--- src/rtl/seq_det_prog.sv ---
// Programmable serial sequence detector with overlap control and a
// saturating match counter; the match pulse is registered.
module seq_det_prog #(
    parameter int                 SEQ_LEN     = 4,
    parameter logic [SEQ_LEN-1:0] DEFAULT_PAT = 4'b0101,
    parameter int                 CNT_W       = 8
) (
    input  logic               clk,
    input  logic               rst,
    input  logic               x,
    input  logic               in_valid,
    input  logic [SEQ_LEN-1:0] pattern,
    input  logic               pat_load,
    input  logic               overlap_en,
    input  logic               cnt_clr,
    output logic               out,
    output logic [CNT_W-1:0]   match_cnt
);

    localparam int HW = SEQ_LEN - 1;
    localparam int FW = $clog2(SEQ_LEN + 1);
    localparam logic [FW-1:0] FULL    = FW'(SEQ_LEN);
    localparam logic [FW-1:0] ARM_PRE = FW'(SEQ_LEN - 2);

    typedef enum logic {
        FILLING = 1'b0,
        ARMED   = 1'b1
    } state_e;

    state_e state_q, state_d;

    logic [HW-1:0]      hist_q, hist_d;
    logic [FW-1:0]      fill_q, fill_d;
    logic [SEQ_LEN-1:0] pat_q, pat_d;
    logic               out_q, out_d;
    logic [CNT_W-1:0]   cnt_q, cnt_d;

    logic               accept;
    logic               match;
    logic [SEQ_LEN-1:0] window;

    // A load cycle discards the bit presented with it
    assign accept = in_valid & ~pat_load;
    assign window = {hist_q, x};

    always_ff @(posedge clk or posedge rst) begin
        if (rst) begin
            state_q <= FILLING;
        end else begin
            state_q <= state_d;
        end
    end

    always_comb begin
        state_d = state_q;
        if (pat_load) begin
            state_d = FILLING;
        end else if (accept) begin
            unique case (state_q)
                FILLING: if (fill_q >= ARM_PRE) state_d = ARMED;
                ARMED:   if (match && !overlap_en) state_d = FILLING;
                default: state_d = FILLING;
            endcase
        end
    end

    always_comb begin
        match = (state_q == ARMED) && accept && (window == pat_q);
    end

    always_comb begin
        hist_d = hist_q;
        fill_d = fill_q;
        pat_d  = pat_q;
        out_d  = match;
        cnt_d  = cnt_q;
        if (pat_load) begin
            pat_d  = pattern;
            hist_d = '0;
            fill_d = '0;
        end else if (accept) begin
            hist_d = window[HW-1:0];
            if (match && !overlap_en) begin
                fill_d = '0;
            end else if (fill_q != FULL) begin
                fill_d = fill_q + 1'b1;
            end
        end
        // Clear beats a simultaneous match
        if (cnt_clr) begin
            cnt_d = '0;
        end else if (match && (cnt_q != {CNT_W{1'b1}})) begin
            cnt_d = cnt_q + 1'b1;
        end
    end

    always_ff @(posedge clk or posedge rst) begin
        if (rst) begin
            hist_q <= '0;
            fill_q <= '0;
            pat_q  <= DEFAULT_PAT;
            out_q  <= 1'b0;
            cnt_q  <= '0;
        end else begin
            hist_q <= hist_d;
            fill_q <= fill_d;
            pat_q  <= pat_d;
            out_q  <= out_d;
            cnt_q  <= cnt_d;
        end
    end

    assign out       = out_q;
    assign match_cnt = cnt_q;

endmodule
--- config.mk ---
export PLATFORM = ihp-sg13g2
export DESIGN_NAME = seq_det_prog
export DESIGN_NICKNAME = d
export VERILOG_FILES = /design/src/rtl/seq_det_prog.sv
export SDC_FILE = /design/constraint.sdc
export NUM_CORES = 1
export LEC_CHECK = 0
export BUFFER_PORTS_ARGS = -buffer_cell sg13g2_buf_2
export CAP_MARGIN = 20
export CORE_AREA = 18 18 81 84
export DETAILED_ROUTE_END_ITERATION = 10
export DIE_AREA = 0 0 99 102
export MAX_ROUTING_LAYER = Metal4
export PLACE_DENSITY = 0.67
export SKIP_LAST_GASP = 1
export SYNTH_ARGS = -nofsm -noshare
export SYNTH_HDL_FRONTEND = slang
export SYNTH_SLANG_ARGS = --single-unit
--- constraint.sdc ---
create_clock -name clk -period 1.5 [get_ports clk]
set_clock_uncertainty 0.05 [all_clocks]
set_input_delay 0.375 -clock clk [delete_from_list [all_inputs] [get_ports clk]]
set_output_delay 0.375 -clock clk [all_outputs]
set_load 0.005 [all_outputs]
--- ihp-sg13g2_excerpts/config.mk ---
# Excerpt of ihp-sg13g2/config.mk
# The design's config.mk overrides what is set with ?=.
export DONT_USE_CELLS += \
sg13g2_lgcp_1 \
sg13g2_sighold \
sg13g2_slgcp_1 \
sg13g2_dfrbp_2
export IO_PLACER_V ?= Metal2
export IO_PLACER_H ?= Metal3
export CORE_MARGIN ?= 17.5
export PLACE_DENSITY ?= 0.65
export MIN_ROUTING_LAYER    ?= Metal2
export MAX_ROUTING_LAYER    ?= Metal5
--- ihp-sg13g2_excerpts/tech.lef ---
# Excerpt of ihp-sg13g2/lef/sg13g2_tech.lef
LAYER Metal1
  TYPE ROUTING ;
  DIRECTION HORIZONTAL ;
  PITCH 0.42 ;
  WIDTH 0.16 ;
END Metal1
LAYER Metal2
  TYPE ROUTING ;
  DIRECTION VERTICAL ;
  PITCH 0.48 ;
  WIDTH 0.20 ;
END Metal2
LAYER Metal3
  TYPE ROUTING ;
  DIRECTION HORIZONTAL ;
  PITCH 0.42 ;
  WIDTH 0.20 ;
END Metal3
LAYER Metal4
  TYPE ROUTING ;
  DIRECTION VERTICAL ;
  PITCH 0.48 ;
  WIDTH 0.20 ;
END Metal4
LAYER Metal5
  TYPE ROUTING ;
  DIRECTION HORIZONTAL ;
  PITCH 0.42 ;
  WIDTH 0.20 ;
END Metal5
# Excerpt of ihp-sg13g2/lef/sg13g2_stdcell.lef
SITE CoreSite
  CLASS CORE ;
  SIZE 0.48 BY 3.78 ;
END CoreSite
--- ihp-sg13g2_excerpts/setRC.tcl ---
# Excerpt of ihp-sg13g2/setRC.tcl
# kohm/um and pF/um, for estimates until the routed wires are extracted.
set_layer_rc -layer Metal2 -resistance 2.53519E-03 -capacitance 1.69121E-04
set_layer_rc -layer Metal3 -resistance 1.54329E-03 -capacitance 1.82832E-04
set_layer_rc -layer Metal4 -resistance 6.31424E-04 -capacitance 1.66454E-04
set_layer_rc -layer Metal5 -resistance 6.84051E-04 -capacitance 8.57431E-05
set_wire_rc -signal -resistance 2.07259E-03 -capacitance 1.73072E-04
set_wire_rc -clock -resistance 2.48603E-03 -capacitance 1.44812E-04
--- ihp-sg13g2_excerpts/cells.lib ---
/* Excerpt of the cell library that the flow read, with its values unchanged. It holds, for a
   selection of cell families, the type with the most instances after synthesis (run 1). It also
   covers part of the worst setup path after synthesis (run 1). Some of that path's arcs have their
   delay table, in full. Of an arc's conditions, only those that set its delay on the path are kept.
   Everything else is left out. */
/* ihp-sg13g2/lib/sg13g2_stdcell_typ_1p20V_25C.lib */
library (sg13g2_stdcell_typ_1p20V_25C) {
  delay_model : table_lookup;
  capacitive_load_unit (1,pf);
  leakage_power_unit : "1pW";
  time_unit : "1ns";
  voltage_unit : "1V";
  nom_temperature : 25;
  nom_voltage : 1.2;
  operating_conditions (sg13g2_stdcell_typ_1p20V_25C) {
    process : 1;
    temperature : 25;
    voltage : 1.2;
  }
  lu_table_template (TIMING_DELAY_7x7ds1) {
    variable_1 : input_net_transition;
    variable_2 : total_output_net_capacitance;
  }
  cell (sg13g2_a21oi_1) {
    area : 9.072;
    cell_leakage_power : 114.477;
    pin (Y) {
      direction : "output";
      function : "!((A1*A2)+B1)";
    }
    pin (A1) {
      direction : "input";
      capacitance : 0.00301392;
      rise_capacitance : 0.00298592;
      fall_capacitance : 0.00304192;
    }
    pin (A2) {
      direction : "input";
      capacitance : 0.00304949;
      rise_capacitance : 0.00309582;
      fall_capacitance : 0.00300316;
    }
    pin (B1) {
      direction : "input";
      capacitance : 0.00287829;
      rise_capacitance : 0.0029488;
      fall_capacitance : 0.00280779;
    }
  }
  cell (sg13g2_a221oi_1) {
    area : 14.5152;
    pin (Y) {
      direction : "output";
      function : "!((A1*A2)+(B1*B2)+C1)";
      timing () {
        related_pin : "C1";
        timing_sense : negative_unate;
        timing_type : combinational;
        when : "(!A1 * !A2 * B1 * !B2)";
        cell_rise (TIMING_DELAY_7x7ds1) {
          index_1 ("0.0186, 0.0966, 0.174, 0.3294, 0.6408, 1.263, 2.5074");
          index_2 ("0.001, 0.0234, 0.039, 0.0648, 0.108, 0.18, 0.3");
          values ( \
            "0.0608354, 0.227885, 0.341697, 0.529318, 0.843513, 1.36626, 2.23792", \
            "0.0892334, 0.26018, 0.37449, 0.563122, 0.87719, 1.40026, 2.27207", \
            "0.109292, 0.292247, 0.406441, 0.594483, 0.909389, 1.43285, 2.30499", \
            "0.137198, 0.353747, 0.473468, 0.66322, 0.977477, 1.50082, 2.3732", \
            "0.175883, 0.451569, 0.591102, 0.796462, 1.11776, 1.64131, 2.51338", \
            "0.228116, 0.588272, 0.763505, 1.01112, 1.37087, 1.91693, 2.78838", \
            "0.29925, 0.771963, 1.00366, 1.3207, 1.76815, 2.39893, 3.33436" \
          );
        }
      }
    }
    pin (A1) {
      direction : "input";
      capacitance : 0.00296655;
      rise_capacitance : 0.00294125;
      fall_capacitance : 0.00299185;
    }
    pin (A2) {
      direction : "input";
      capacitance : 0.00300247;
      rise_capacitance : 0.00305076;
      fall_capacitance : 0.00295419;
    }
    pin (B1) {
      direction : "input";
      capacitance : 0.00292453;
      rise_capacitance : 0.00291621;
      fall_capacitance : 0.00293285;
    }
    pin (B2) {
      direction : "input";
      capacitance : 0.00302059;
      rise_capacitance : 0.00308525;
      fall_capacitance : 0.00295594;
    }
    pin (C1) {
      direction : "input";
      capacitance : 0.0028559;
      rise_capacitance : 0.00293337;
      fall_capacitance : 0.00277843;
    }
  }
  cell (sg13g2_dfrbpq_1) {
    area : 48.9888;
    cell_leakage_power : 510.516;
    pin (Q) {
      direction : "output";
      function : "IQ";
    }
    pin (CLK) {
      direction : "input";
      capacitance : 0.00276968;
      rise_capacitance : 0.00296935;
      fall_capacitance : 0.00253673;
    }
    pin (D) {
      direction : "input";
      capacitance : 0.00141962;
      rise_capacitance : 0.00140953;
      fall_capacitance : 0.00142972;
    }
    pin (RESET_B) {
      direction : "input";
      capacitance : 0.00508666;
      rise_capacitance : 0.00509659;
      fall_capacitance : 0.00507838;
    }
    ff (IQ,IQN) {
      clear : "RESET_B'";
      clocked_on : "CLK";
      next_state : "D";
    }
  }
  cell (sg13g2_mux2_1) {
    area : 18.144;
    cell_leakage_power : 246.339;
    pin (X) {
      direction : "output";
      function : "(!S*A0)+(S*A1)";
      timing () {
        related_pin : "S";
        timing_sense : negative_unate;
        timing_type : combinational;
        when : "(A0 * !A1)";
        cell_rise (TIMING_DELAY_7x7ds1) {
          index_1 ("0.0186, 0.0966, 0.174, 0.3294, 0.6408, 1.263, 2.5074");
          index_2 ("0.001, 0.0234, 0.039, 0.0648, 0.108, 0.18, 0.3");
          values ( \
            "0.115562, 0.184804, 0.228487, 0.300162, 0.420002, 0.619189, 0.950864", \
            "0.148863, 0.218209, 0.261906, 0.333675, 0.453421, 0.652689, 0.984593", \
            "0.169573, 0.238893, 0.282511, 0.354227, 0.473924, 0.673092, 1.00505", \
            "0.198968, 0.268352, 0.312032, 0.383808, 0.503451, 0.702602, 1.03451", \
            "0.239616, 0.309238, 0.352924, 0.424786, 0.544443, 0.743686, 1.07545", \
            "0.291374, 0.361519, 0.405289, 0.477068, 0.596893, 0.796155, 1.12786", \
            "0.354329, 0.426147, 0.46997, 0.541779, 0.661602, 0.861093, 1.19323" \
          );
        }
      }
    }
    pin (A0) {
      direction : "input";
      capacitance : 0.00278055;
      rise_capacitance : 0.00282301;
      fall_capacitance : 0.00273808;
    }
    pin (A1) {
      direction : "input";
      capacitance : 0.00288461;
      rise_capacitance : 0.0029269;
      fall_capacitance : 0.00284232;
    }
    pin (S) {
      direction : "input";
      capacitance : 0.00505031;
      rise_capacitance : 0.00509659;
      fall_capacitance : 0.00500403;
    }
  }
  cell (sg13g2_nor2_1) {
    area : 7.2576;
    cell_leakage_power : 82.9235;
    pin (Y) {
      direction : "output";
      function : "!(A+B)";
    }
    pin (A) {
      direction : "input";
      capacitance : 0.00304068;
      rise_capacitance : 0.00301218;
      fall_capacitance : 0.00306918;
    }
    pin (B) {
      direction : "input";
      capacitance : 0.00291906;
      rise_capacitance : 0.00299277;
      fall_capacitance : 0.00284534;
    }
  }
}
Yosys cells after proc, flatten, opt, wreduce, memory -nomap -nowiden
Cells that the tools add are included.
Word-level totals
  flip-flop bits (word level): 20
Operators by class
  $add $sub $neg: 2
  $lt $le $gt $ge: 1
  equal/unequal tests: 3
  muxes and demuxes: 13
  bitwise gates (word level): 3
  reduce and logical (&&, ||, !) cells: 9
Operator list (count)
  3-bit two-way mux: 6
  8-bit two-way mux: 2
  8-bit by 1-bit adder with 8-bit output, second input constant: 1
  8-bit != test, second input constant: 1
  4-bit equality test: 1
  1-bit logical AND: 4
  1-bit two-way mux: 4
  2-bit nonzero test: 2
  3-bit by 1-bit adder with 3-bit output, second input constant: 1
  3-bit by 2-bit >= comparator with 1-bit output, second input constant: 1
  3-bit != test, second input constant: 1
  3-bit nonzero test: 1
  1-bit NOT: 2
  1-bit case mux with 2 select lines: 1
  2-bit AND reduction: 1
  1-bit bitwise AND: 1
  1-bit logical NOT: 1

Logic depth before layout (Yosys ltp)
Gate-level depths: netlist (run 1).
  depth after elaboration: 9
  mapped depth: 5
  mapped depth without buffers: 4

Worst setup path after synthesis (run 1)
Ideal clock, no wire load.
  path kind: input -> register
  from: input port pat_load
  to: register cnt_q[5] (netlist: match_cnt[5])
  library setup time: 118 ps
  arrival time: 979 ps
  data required time: 1332 ps
  setup slack: 353 ps
  stages on the path: 5
  path through: nand3b_1 > a221oi_1 > buf_2 > nand4_1 > mux2_1
On the way
  word-level cells in the longest chain between the ends: 6
Ends and longest elaborated chain
  start: declaration: RTL line 13  | input logic pat_load,
  1-bit NOT: RTL line 43  | assign accept = in_valid & ~pat_load;
  1-bit bitwise AND: RTL line 43
  1-bit logical AND (2 in a row): RTL line 68  | match = (state_q == ARMED) && accept && (window == pat_q);
  1-bit logical AND: RTL line 92  | end else if (match && (cnt_q != {CNT_W{1'b1}})) begin
  2-bit nonzero test (no source line)
  end signal: assignment: RTL line 109  | cnt_q <= cnt_d;
  end: declaration: RTL line 36  | logic [CNT_W-1:0] cnt_q, cnt_d;
No other way between the ends.
A chain may end at the register's enable or synchronous reset.

Worst setup path in the final report (run 1)
  from: register cnt_q[0] (netlist: match_cnt[0])
  to: register cnt_q[5] (netlist: match_cnt[5])
On the way
  word-level cells in the longest chain between the ends: 3
  elaborated cells on any way between the ends: 6
  those cells by class: 1 x add/sub; 1 x eq/ne; 2 x mux; 2 x reduce/logical
Ends and longest elaborated chain (RTL line)
  8-bit by 1-bit adder with 8-bit output or 8-bit != test (tied branches): 93, 92
  8-bit two-way mux or 1-bit logical AND (tied branches): 92
  8-bit two-way mux or 2-bit nonzero test (tied branches)
Parallel ways exist; a longest one is shown, timed or not. The select of a mux whose other input is x is not followed.

Use of the excerpt's cells after synthesis (run 1)
Instances and area
  dfrbpq_1: count 20, area of all instances 979.8 µm²
  mux2_1: count 9, area of all instances 163.3 µm²
  a21oi_1: count 9, area of all instances 81.6 µm²
  nor2_1: count 8, area of all instances 58.1 µm²
  a221oi_1: count 1, area of all instances 14.5 µm²
  other types (18): count 54, area of all instances 517.1 µm²
  total: count 101, area of all instances 1814.4 µm²

Slew, load and delay along the worst setup path after synthesis (run 1)
Ideal clock, no wire load.
Launch
  path kind: input -> register
  arrival at the input port: 0.3750 ns
Arcs
  nand3b_1: pins A_N -> Y, edges fall -> fall, slew at the input 0.0000 ns, fanout 2, load capacitance 0.0056 pF, cell delay 0.0969 ns
  a221oi_1: pins C1 -> Y, edges fall -> rise, slew at the input 0.0741 ns, fanout 1, load capacitance 0.0027 pF, cell delay 0.0936 ns
  buf_2: pins A -> X, edges rise -> rise, slew at the input 0.1034 ns, fanout 8, load capacitance 0.0246 pF, cell delay 0.1324 ns
  nand4_1: pins D -> Y, edges rise -> fall, slew at the input 0.0631 ns, fanout 1, load capacitance 0.0050 pF, cell delay 0.1298 ns
  mux2_1: pins S -> X, edges fall -> rise, slew at the input 0.1016 ns, fanout 1, load capacitance 0.0014 pF, cell delay 0.1515 ns
End of the path
  arrival time: 0.9792 ns
  data required time: 1.3319 ns
  setup slack: 0.3526 ns

==> results of run 1 <==
-- routing by layer --
layer | up-vias | share of wire
Metal1 | 420 | -
Metal2 | 325 | 0.57
Metal3 | 4 | 0.42
Metal4 | 0 | 0.0099
Metal5 | - | 0
-- through the flow --
step,utilization,worst slack [ns]
after floorplan,-,0.353
after global placement,0.502,0.129
after detailed placement,0.502,0.0855
after CTS,0.514,0.237
after global routing,0.514,0.0971
final,0.514,0.245
-- layout make-up --
type	instances	area, sq um	share of cell area
repair buffers	27	232	0.113
inverters	5	27.2	0.0132
flip-flops and latches	20	980	0.476
multi-input cells	72	775	0.376
clock buffers	5	45.4	0.0220
-- worst min-delay path, stage by stage (launching register included) --
cell and delay (ns):
dfrbpq_1 0.20, a21oi_1 0.05, nor3_1 0.03
-- sequential cells by signal (all words and copies together) (netlist names) --
| signal | flops |
|---|---|
| match_cnt | 8 |
| pat_q | 4 |
| fill_q | 3 |
| hist_q | 3 |
| out | 1 |
| state_q | 1 |
-- worst min path at each step --
stage | from | end | slack (ns)
CTS | pattern[0] | pat_q[0] | 0.25
finish | state_q | state_q | 0.25
floorplan | state_q | state_q | 0.21
global route | pattern[0] | pat_q[0] | 0.23
global placement | match_cnt[7] | match_cnt[7] | 0.24
detailed placement | state_q | state_q | 0.24
-- cell families (layout without fill, tap and decap cells) --
family	after synthesis	after routing	share of synthesized area
and+or+nand+nor	46	46	0.232
DFF	20	20	0.540
xor gates and xnor gates	5	5	0.0400
buffers and inverters	9	37	0.0330
AOI/OAI and AO/OA	12	12	0.0650
muxes	9	9	0.0900
-- report_power, final --
group | switching [W] | total, W | internal [W]
logic | 0.0000364 | 0.0000692 | 0.0000328
clock network | 0.000110 | 0.000176 | 0.0000662
registers | 0.0000105 | 0.000750 | 0.000740
total | 0.000157 | 0.000996 | 0.000839
-- cell usage in the layout, fill, tap and decap left out --
master,synthesis,routed
buf_2,2,25
dfrbpq_1,20,20
mux2_1,9,9
a21oi_1,9,9
nor2_1,8,8
buf_1,2,7
nor2b_1,6,6
nand3_1,6,6
nor3_1,5,5
nand2_1,5,5
inv_1,5,5
xnor2_1,3,3
or2_1,3,3
nand4_1,3,3
nand2b_1,3,3
xor2_1,2,2
and2_1,2,2
and4_1,2,2
and3_1,2,2
nand3b_1,1,1
a221oi_1,1,1
o21ai_1,1,1
a21o_1,1,1
==> results_dict.tcl, run 1 <==
set metrics [dict create \
    status "finished, final reports clean" \
    fill_cells 236 \
    power_w 0.000996 \
    use_metal3 0.0658 \
    path_max_fanout 7 \
    boundaryPins 20 \
    die-area_sq_mm 0.0101 \
    wire_per_inst_um 22.6 \
    drive_gt1_frac 0.194 \
    cts_made_buffers 5 \
    regToRegSetupSlack_ns 0.25 \
    worst_pin_slew_ns 0.402 \
    finalMaxSlewViolations 0 \
    grt_pass1_wl_mm 4.91 \
    post_dp_cell_area_sq_mm 0.00201 \
    timing.fmax_mhz 797 \
    fin_crit_sh 0.836 \
    tap_cells 0 \
    powerDensity_mw_per_mm2 484 \
    rsz0062_at_grt "false" \
    wirelength_mm 2.92 \
    cts.sinks 20 \
    clock_latency_ns 0.20 \
    crit_buf_inv 0 \
    synth_top_area_frac 0.540 \
    cts_hold_buf 0 \
    worstPathRequired_ns 1.53 \
    vias 749 \
    use_metal4 0 \
    seq_area_frac_synth 0.540 \
    avgSynthCellArea_sq_um 18.0 \
    rows 17 \
    reg2regPathDepth 4 \
    cp-endpoint "match_cnt[5]" \
    synthCells 101 \
    path_delay_family "simple AND/OR/NAND/NOR gates" \
    routed_via_density 5.81 \
    yosysTopAreaCell "dfrbpq_1" \
    drc 0 \
    path_class "reg -> reg" \
    first_global_vias 803 \
    drt_first_iter_violations 20 \
    fin_hold_ws_ns 0.253 \
    critical_path.max_stage_delay_ns 0.36 \
    endpoint_kind "flop" \
    synth-main-ff-cell "dfrbpq_1" \
    antenna_found_initial 0 \
    start_util 0.452 \
    postRouteAntennaNets 0 \
    die_y_um 102 \
    critPathSlowestCell "a221oi_1" \
    hp-class "reg -> reg" \
    r2r_end "match_cnt[5]" \
    ctsLongestPathBuffers 2 \
    setup_viol 0 \
    nNetsFinal 142 \
    yosys_warnings 1 \
    gr-max-usage-layer "Metal2" \
    post_synth_num_cell_types 23 \
    crit_start "match_cnt[0]" \
    period_needed_ns 1.25 \
    synth_seq_cells 20 \
    cts_max_level 2 \
    dr_wl_metal3_mm 1.21 \
    worstPathArrival_ns 1.29 \
    start_kind "flop" \
    fin_setup_tns_ns 0 \
    crit_chain "and4_1, a221oi_1, nand4_1, mux2_1" \
    grt_max_degree 9 \
    maxCapViolations 0 \
    drt-metal2-wl_mm 1.68 \
    synthTopCellsByCount "dfrbpq_1 (20), a21oi_1 (9), mux2_1 (9)" \
    rr_startpoint "match_cnt[0]" \
    netlist_area_sq_mm 0.00181 \
    firstDrtPassIters 3 \
    fin_area_sq_mm 0.00206 \
    wl_metal4_um 29 \
    gp_congestion 0.582 \
    diodes 0 \
    whs_path_depth 2 \
    cts_tree "done" \
    port_buffers 19 \
    cp_num_cells 4 \
    slew_headroom 0.840 \
    syn_nets 112 \
    leakagePower_nw 130 \
    finalHoldViolCount 0 \
    grt_overflow 0 \
    cts_resized 0 \
    synth_area_leaders "dfrbpq_1 (54%), mux2_1 (9.0%), a21oi_1 (4.5%)" \
    drv_fanout 0 \
    track_usage 0.0644 \
    dp.cells 124 \
    core_sq_mm 0.00401 \
    hpwl_mm 2.28 \
    ctsRootBufferMaster "buf_2" \
    yosysMostFrequentCell "dfrbpq_1" \
    post_cts.repair.setup_buffers 0 \
    irDropWorstVdd_mv 2.15 \
    grt_util_metal2 0.127 \
    die_x_um 99 \
    path_clk_slew_ns 0.06 \
    syn_to_final_growth_pct 13.5 \
    layout.cells.non_filler 129 \
]
(Power assumes the default switching activity.)
==> inputs of run 2 (changes only) <==
--- a/config.mk
+++ b/config.mk
@@ -11,7 +11,7 @@
 export DETAILED_ROUTE_END_ITERATION = 10
 export DIE_AREA = 0 0 99 102
 export MAX_ROUTING_LAYER = Metal4
-export PLACE_DENSITY = 0.67
+export PLACE_DENSITY = 0.7
 export SKIP_LAST_GASP = 1
 export SYNTH_ARGS = -nofsm -noshare
 export SYNTH_HDL_FRONTEND = slang
==> constraint.sdc (replaced) <==
create_clock -name clk -period 1 [get_ports clk]
set_clock_uncertainty 0.05 [all_clocks]
set_input_delay 0.25 -clock clk [delete_from_list [all_inputs] [get_ports clk]]
set_output_delay 0.25 -clock clk [all_outputs]
set_load 0.005 [all_outputs]
==> results_dict.tcl, run 2 (synthesis gave the netlist of run 1 again) <==
set metrics [dict create \
    drc 0 \
    fin_crit_sh 1.11 \
    fin_hold_ws_ns 0.134 \
    sequentialPowerShare 0.742 \
    routed_via_density 5.50 \
    ctsLongestPathBuffers 2 \
    wire_per_inst_um 20.4 \
    tap_cells 0 \
    setup_viol 13 \
    endpoint_kind "flop" \
    cts_made_buffers 5 \
    leakagePower_nw 118 \
    wirelength_mm 3.08 \
    cts.sinks 20 \
    track_usage 0.0655 \
    grt_max_degree 9 \
    grt_overflow 0 \
    grt_pass1_wl_mm 5.11 \
    gp_congestion 0.584 \
    drt_first_iter_violations 27 \
    path_class "reg -> reg" \
    worstPathArrival_ns 1.13 \
    first_global_vias 924 \
    ctsRootBufferMaster "buf_2" \
    hpwl_mm 2.43 \
    die_y_um 102 \
    drt-metal2-wl_mm 1.63 \
    switchingPower_w 0.000235 \
    vias 831 \
    finalMaxSlewViolations 0 \
    dr_wl_metal3_mm 1.42 \
    p_clk_frac 0.169 \
    hp-class "in -> reg" \
    postRouteAntennaNets 0 \
    wl_metal4_um 23 \
    start_util 0.452 \
    regToRegSetupSlack_ns -0.11 \
    drive_gt1_frac 0.245 \
    place_ws_ns -0.197 \
    violations "setup timing" \
    period_needed_ns 1.11 \
    port_buffers 19 \
    mostFrequentLayoutCells "buf_2 (29), buf_1 (22), dfrbpq_1 (18)" \
    start_kind "flop" \
    largest_reg_flops 8 \
    power.internal_w 0.00128 \
    syn_to_final_growth_pct 26.2 \
    firstDrtPassIters 4 \
    die_x_um 99 \
    core_sq_mm 0.00401 \
    cts_max_level 2 \
    setup_ws_ns -0.108 \
    antenna_found_initial 0 \
    finalHoldViolCount 0 \
    timing.fmax_mhz 903 \
    slew_headroom 0.922 \
    worstPathRequired_ns 1.03 \
    powerDensity_mw_per_mm2 663 \
    diodes 0 \
    rows 17 \
    rsz0062_at_grt "true" \
    path_max_fanout 7 \
    path_clk_slew_ns 0.06 \
    clock_latency_ns 0.19 \
    comb_power_share 0.089 \
    maxCapViolations 0 \
    sw_frac_of_total 0.155 \
    status "finished with violations" \
    boundaryPins 20 \
    irDropWorstVdd_mv 2.93 \
    drv_fanout 0 \
    die-area_sq_mm 0.0101 \
    layout_commonest_cell "buf_2" \
    nNetsFinal 164 \
    cts_hold_buf 0 \
    cts_tree "done" \
    worst_pin_slew_ns 0.195 \
]
[run 2: changes by cell type in the layout (fill, tap and decap cells not counted), sizes merged]
cell / before / now
buf: 32 / 54
[run 2: layout make-up]
cell class                      count  area [sq um]
Timing Repair Buffer               49           448
Multi-Input combinational cell     72           786
Fill cell                         227          1720
Clock buffer                        5          45.4
Inverter                            5          27.2
Sequential cell                    20           983
[run 2: layer usage]
metal	GRT usage	up-vias	part of all wire
Metal3	0.0792	6	0.46
Metal1	-	463	-
Metal5	-	-	0
Metal4	0.00141	0	0.0075
Metal2	0.112	362	0.53
[run 2: worst max-delay path, stage by stage, from the launching register on]
cell and delay, ns:
dfrbpq_2 0.20, or2_1 0.11, a221oi_1 0.16, buf_2 0.16, nand4_1 0.14, mux2_1 0.16
[run 2: stage by stage]
stage	util	std cells	setup TNS [ns]	total power, W	area, sq um
6_report	0.571	151	-0.745	0.00152	2290
5_1_grt	0.571	151	-1.59	0.00157	2290
4_1_cts	0.568	150	-0.369	0.00152	2280
3_5_place_dp	0.549	141	-1.37	0.00127	2200
3_3_place_gp	0.549	141	-1.00	0.00127	2200
2_1_floorplan	-	101	0	0.00121	1820
[run 2: worst paths after layout]
| kind | from | end | depth (start not counted) |
|---|---|---|---|
| setup / recovery | hist_q[0] | match_cnt[3] | 5 |
| hold / removal | pattern[0] | pat_q[0] | 2 |
| setup reg to reg | hist_q[0] | match_cnt[3] | 5 |
| hold reg to reg | state_q | state_q | 2 |
| max in group asynchronous | rst | hist_q[2] | 3 |
| min in group asynchronous | rst | match_cnt[3] | 2 |
[run 2: power groups by stage]
| stage | clock, W | combinational [W] | sequential, W |
|---|---|---|---|
| 2_1_floorplan | 0 | 0.0000708 | 0.00114 |
| 3_3_place_gp | 0 | 0.000126 | 0.00114 |
| 3_5_place_dp | 0 | 0.000131 | 0.00114 |
| 4_1_cts | 0.000264 | 0.000135 | 0.00113 |
| 5_1_grt | 0.000298 | 0.000149 | 0.00113 |
| 6_report | 0.000256 | 0.000136 | 0.00113 |
[run 2: repair_timing]
| action | CTS | global route |
|---|---|---|
| pin swaps | 6 | 2 |
| setup endpoints to repair | 7 | 13 |
| setup buffers | 4 | 1 |
| gates resized for setup | 1 | 3 |
==> inputs of run 3 (changes only) <==
--- a/config.mk
+++ b/config.mk
@@ -16,3 +16,4 @@
 export SYNTH_ARGS = -nofsm -noshare
 export SYNTH_HDL_FRONTEND = slang
 export SYNTH_SLANG_ARGS = --single-unit
+export TNS_END_PERCENT = 5
==> results_dict.tcl, run 3 (synthesis gave the netlist of run 1 again) <==
set metrics [dict create \
    vias 816 \
    grt_util_metal2 0.132 \
    postRouteAntennaNets 0 \
    leakagePower_nw 119 \
    layout_commonest_cell "buf_2" \
    worstPathArrival_ns 1.06 \
    rows 17 \
    endpoint_kind "flop" \
    comb_power_share 0.081 \
    ctsRootBufferMaster "buf_2" \
    largest_reg_flops 8 \
    maxCapViolations 0 \
    routed_via_density 5.30 \
    path_clk_slew_ns 0.06 \
    firstDrtPassIters 3 \
    drt_first_iter_violations 70 \
    setup_viol 7 \
    drv_fanout 0 \
    post_dp_cell_area_sq_mm 0.00219 \
    first_global_vias 852 \
    fin_crit_sh 1.03 \
    gp_congestion 0.554 \
    power.internal_w 0.00127 \
    use_metal3 0.0669 \
    finalMaxSlewViolations 0 \
    wire_per_inst_um 20.0 \
    cts_made_buffers 5 \
    port_buffers 19 \
    fin_area_sq_mm 0.00226 \
    hp-class "in -> reg" \
    syn_to_final_growth_pct 24.7 \
    start_util 0.452 \
    wirelength_mm 3.08 \
    sw_frac_of_total 0.159 \
    sequentialPowerShare 0.743 \
    tap_cells 0 \
    ctsLongestPathBuffers 2 \
    worst_pin_slew_ns 0.142 \
    reg2regPathDepth 5 \
    boundaryPins 20 \
    antenna_found_initial 0 \
    mostFrequentLayoutCells "buf_2 (29), buf_1 (28), dfrbpq_1 (19)" \
    die-area_sq_mm 0.0101 \
    violations "setup timing" \
    whs_path_depth 2 \
    finalHoldViolCount 0 \
    powerDensity_mw_per_mm2 669 \
    status "finished with violations" \
    setup_ws_ns -0.0340 \
    cts_hold_buf 0 \
    drc 0 \
    grt_pass1_wl_mm 5.18 \
    diodes 0 \
    die_x_um 99 \
    slew_headroom 0.943 \
    period_needed_ns 1.03 \
    die_y_um 102 \
    regToRegSetupSlack_ns -0.03 \
    drive_gt1_frac 0.214 \
    switchingPower_w 0.000241 \
    grt_overflow 0 \
    irDropWorstVdd_mv 3.63 \
    gr-max-usage-layer "Metal2" \
    power_w 0.00151 \
    path_class "reg -> reg" \
    p_clk_frac 0.176 \
    worstPathRequired_ns 1.03 \
    track_usage 0.0664 \
    timing.fmax_mhz 967 \
    hpwl_mm 2.45 \
    nNetsFinal 167 \
    core_sq_mm 0.00401 \
    clock_latency_ns 0.19 \
    cts_max_level 2 \
    cts_tree "done" \
    path_max_fanout 7 \
    start_kind "flop" \
    use_metal4 0 \
    cts.sinks 20 \
    rsz0062_at_grt "true" \
    grt_max_degree 9 \
]
-- run 3: final timing paths --
path | startpoint | endpoint
max in group asynchronous | rst | hist_q[2]
min in group asynchronous | rst | fill_q[2]
worst min-delay path | pattern[0] | pat_q[0]
worst min register to register | state_q | state_q
worst max-delay path | pat_q[1] | match_cnt[5]
worst max register to register | pat_q[1] | match_cnt[5]
-- run 3: power by group through the flow --
stage / sequential, W / combinational [W] / clock, W
2_1_floorplan: 0.00114 / 0.0000687 / 0
3_3_place_gp: 0.00114 / 0.000115 / 0
3_5_place_dp: 0.00114 / 0.000118 / 0
4_1_cts: 0.00113 / 0.000123 / 0.000270
5_1_grt: 0.00112 / 0.000139 / 0.000301
6_report: 0.00113 / 0.000123 / 0.000266
-- run 3: worst max-delay path, cell delays in order (launching register included) --
cell,delay [ns]
dfrbpq_2,0.20
or2_1,0.11
a221oi_1,0.14
buf_2,0.14
nand4_1,0.11
mux2_1,0.16
-- run 3: area by class of cell --
cell class,count,area [sq um]
Multi-Input combinational cell,72,787
Fill cell,227,1750
Clock buffer,5,45.4
Timing Repair Buffer,52,421
Sequential cell,20,982
Inverter,5,27.2
-- run 3: per-layer routing --
layer / wire length, um / vias up
Metal1: - / 472
Metal2: 1920 / 342
Metal3: 1150 / 2
Metal4: 16 / 0
Metal5: 0 / -
-- run 3: what timing repair did --
action,4_1_cts,5_1_grt
setup endpoints to repair,7,12
gates resized for setup,3,1
setup buffers,2,0
pin swaps,7,0
-- run 3: stage by stage --
stage	util	hold WS [ns]	setup TNS, ns	worst slack (ns)	std cells
6_report	0.564	0.138	-0.168	-0.0340	154
5_1_grt	0.564	0.124	-1.09	-0.103	154
2_1_floorplan	-	0.215	-0.0213	-0.0213	101
4_1_cts	0.564	0.136	-0.105	-0.0223	154
3_3_place_gp	0.546	0.233	-0.887	-0.128	147
3_5_place_dp	0.546	0.239	-1.06	-0.139	147
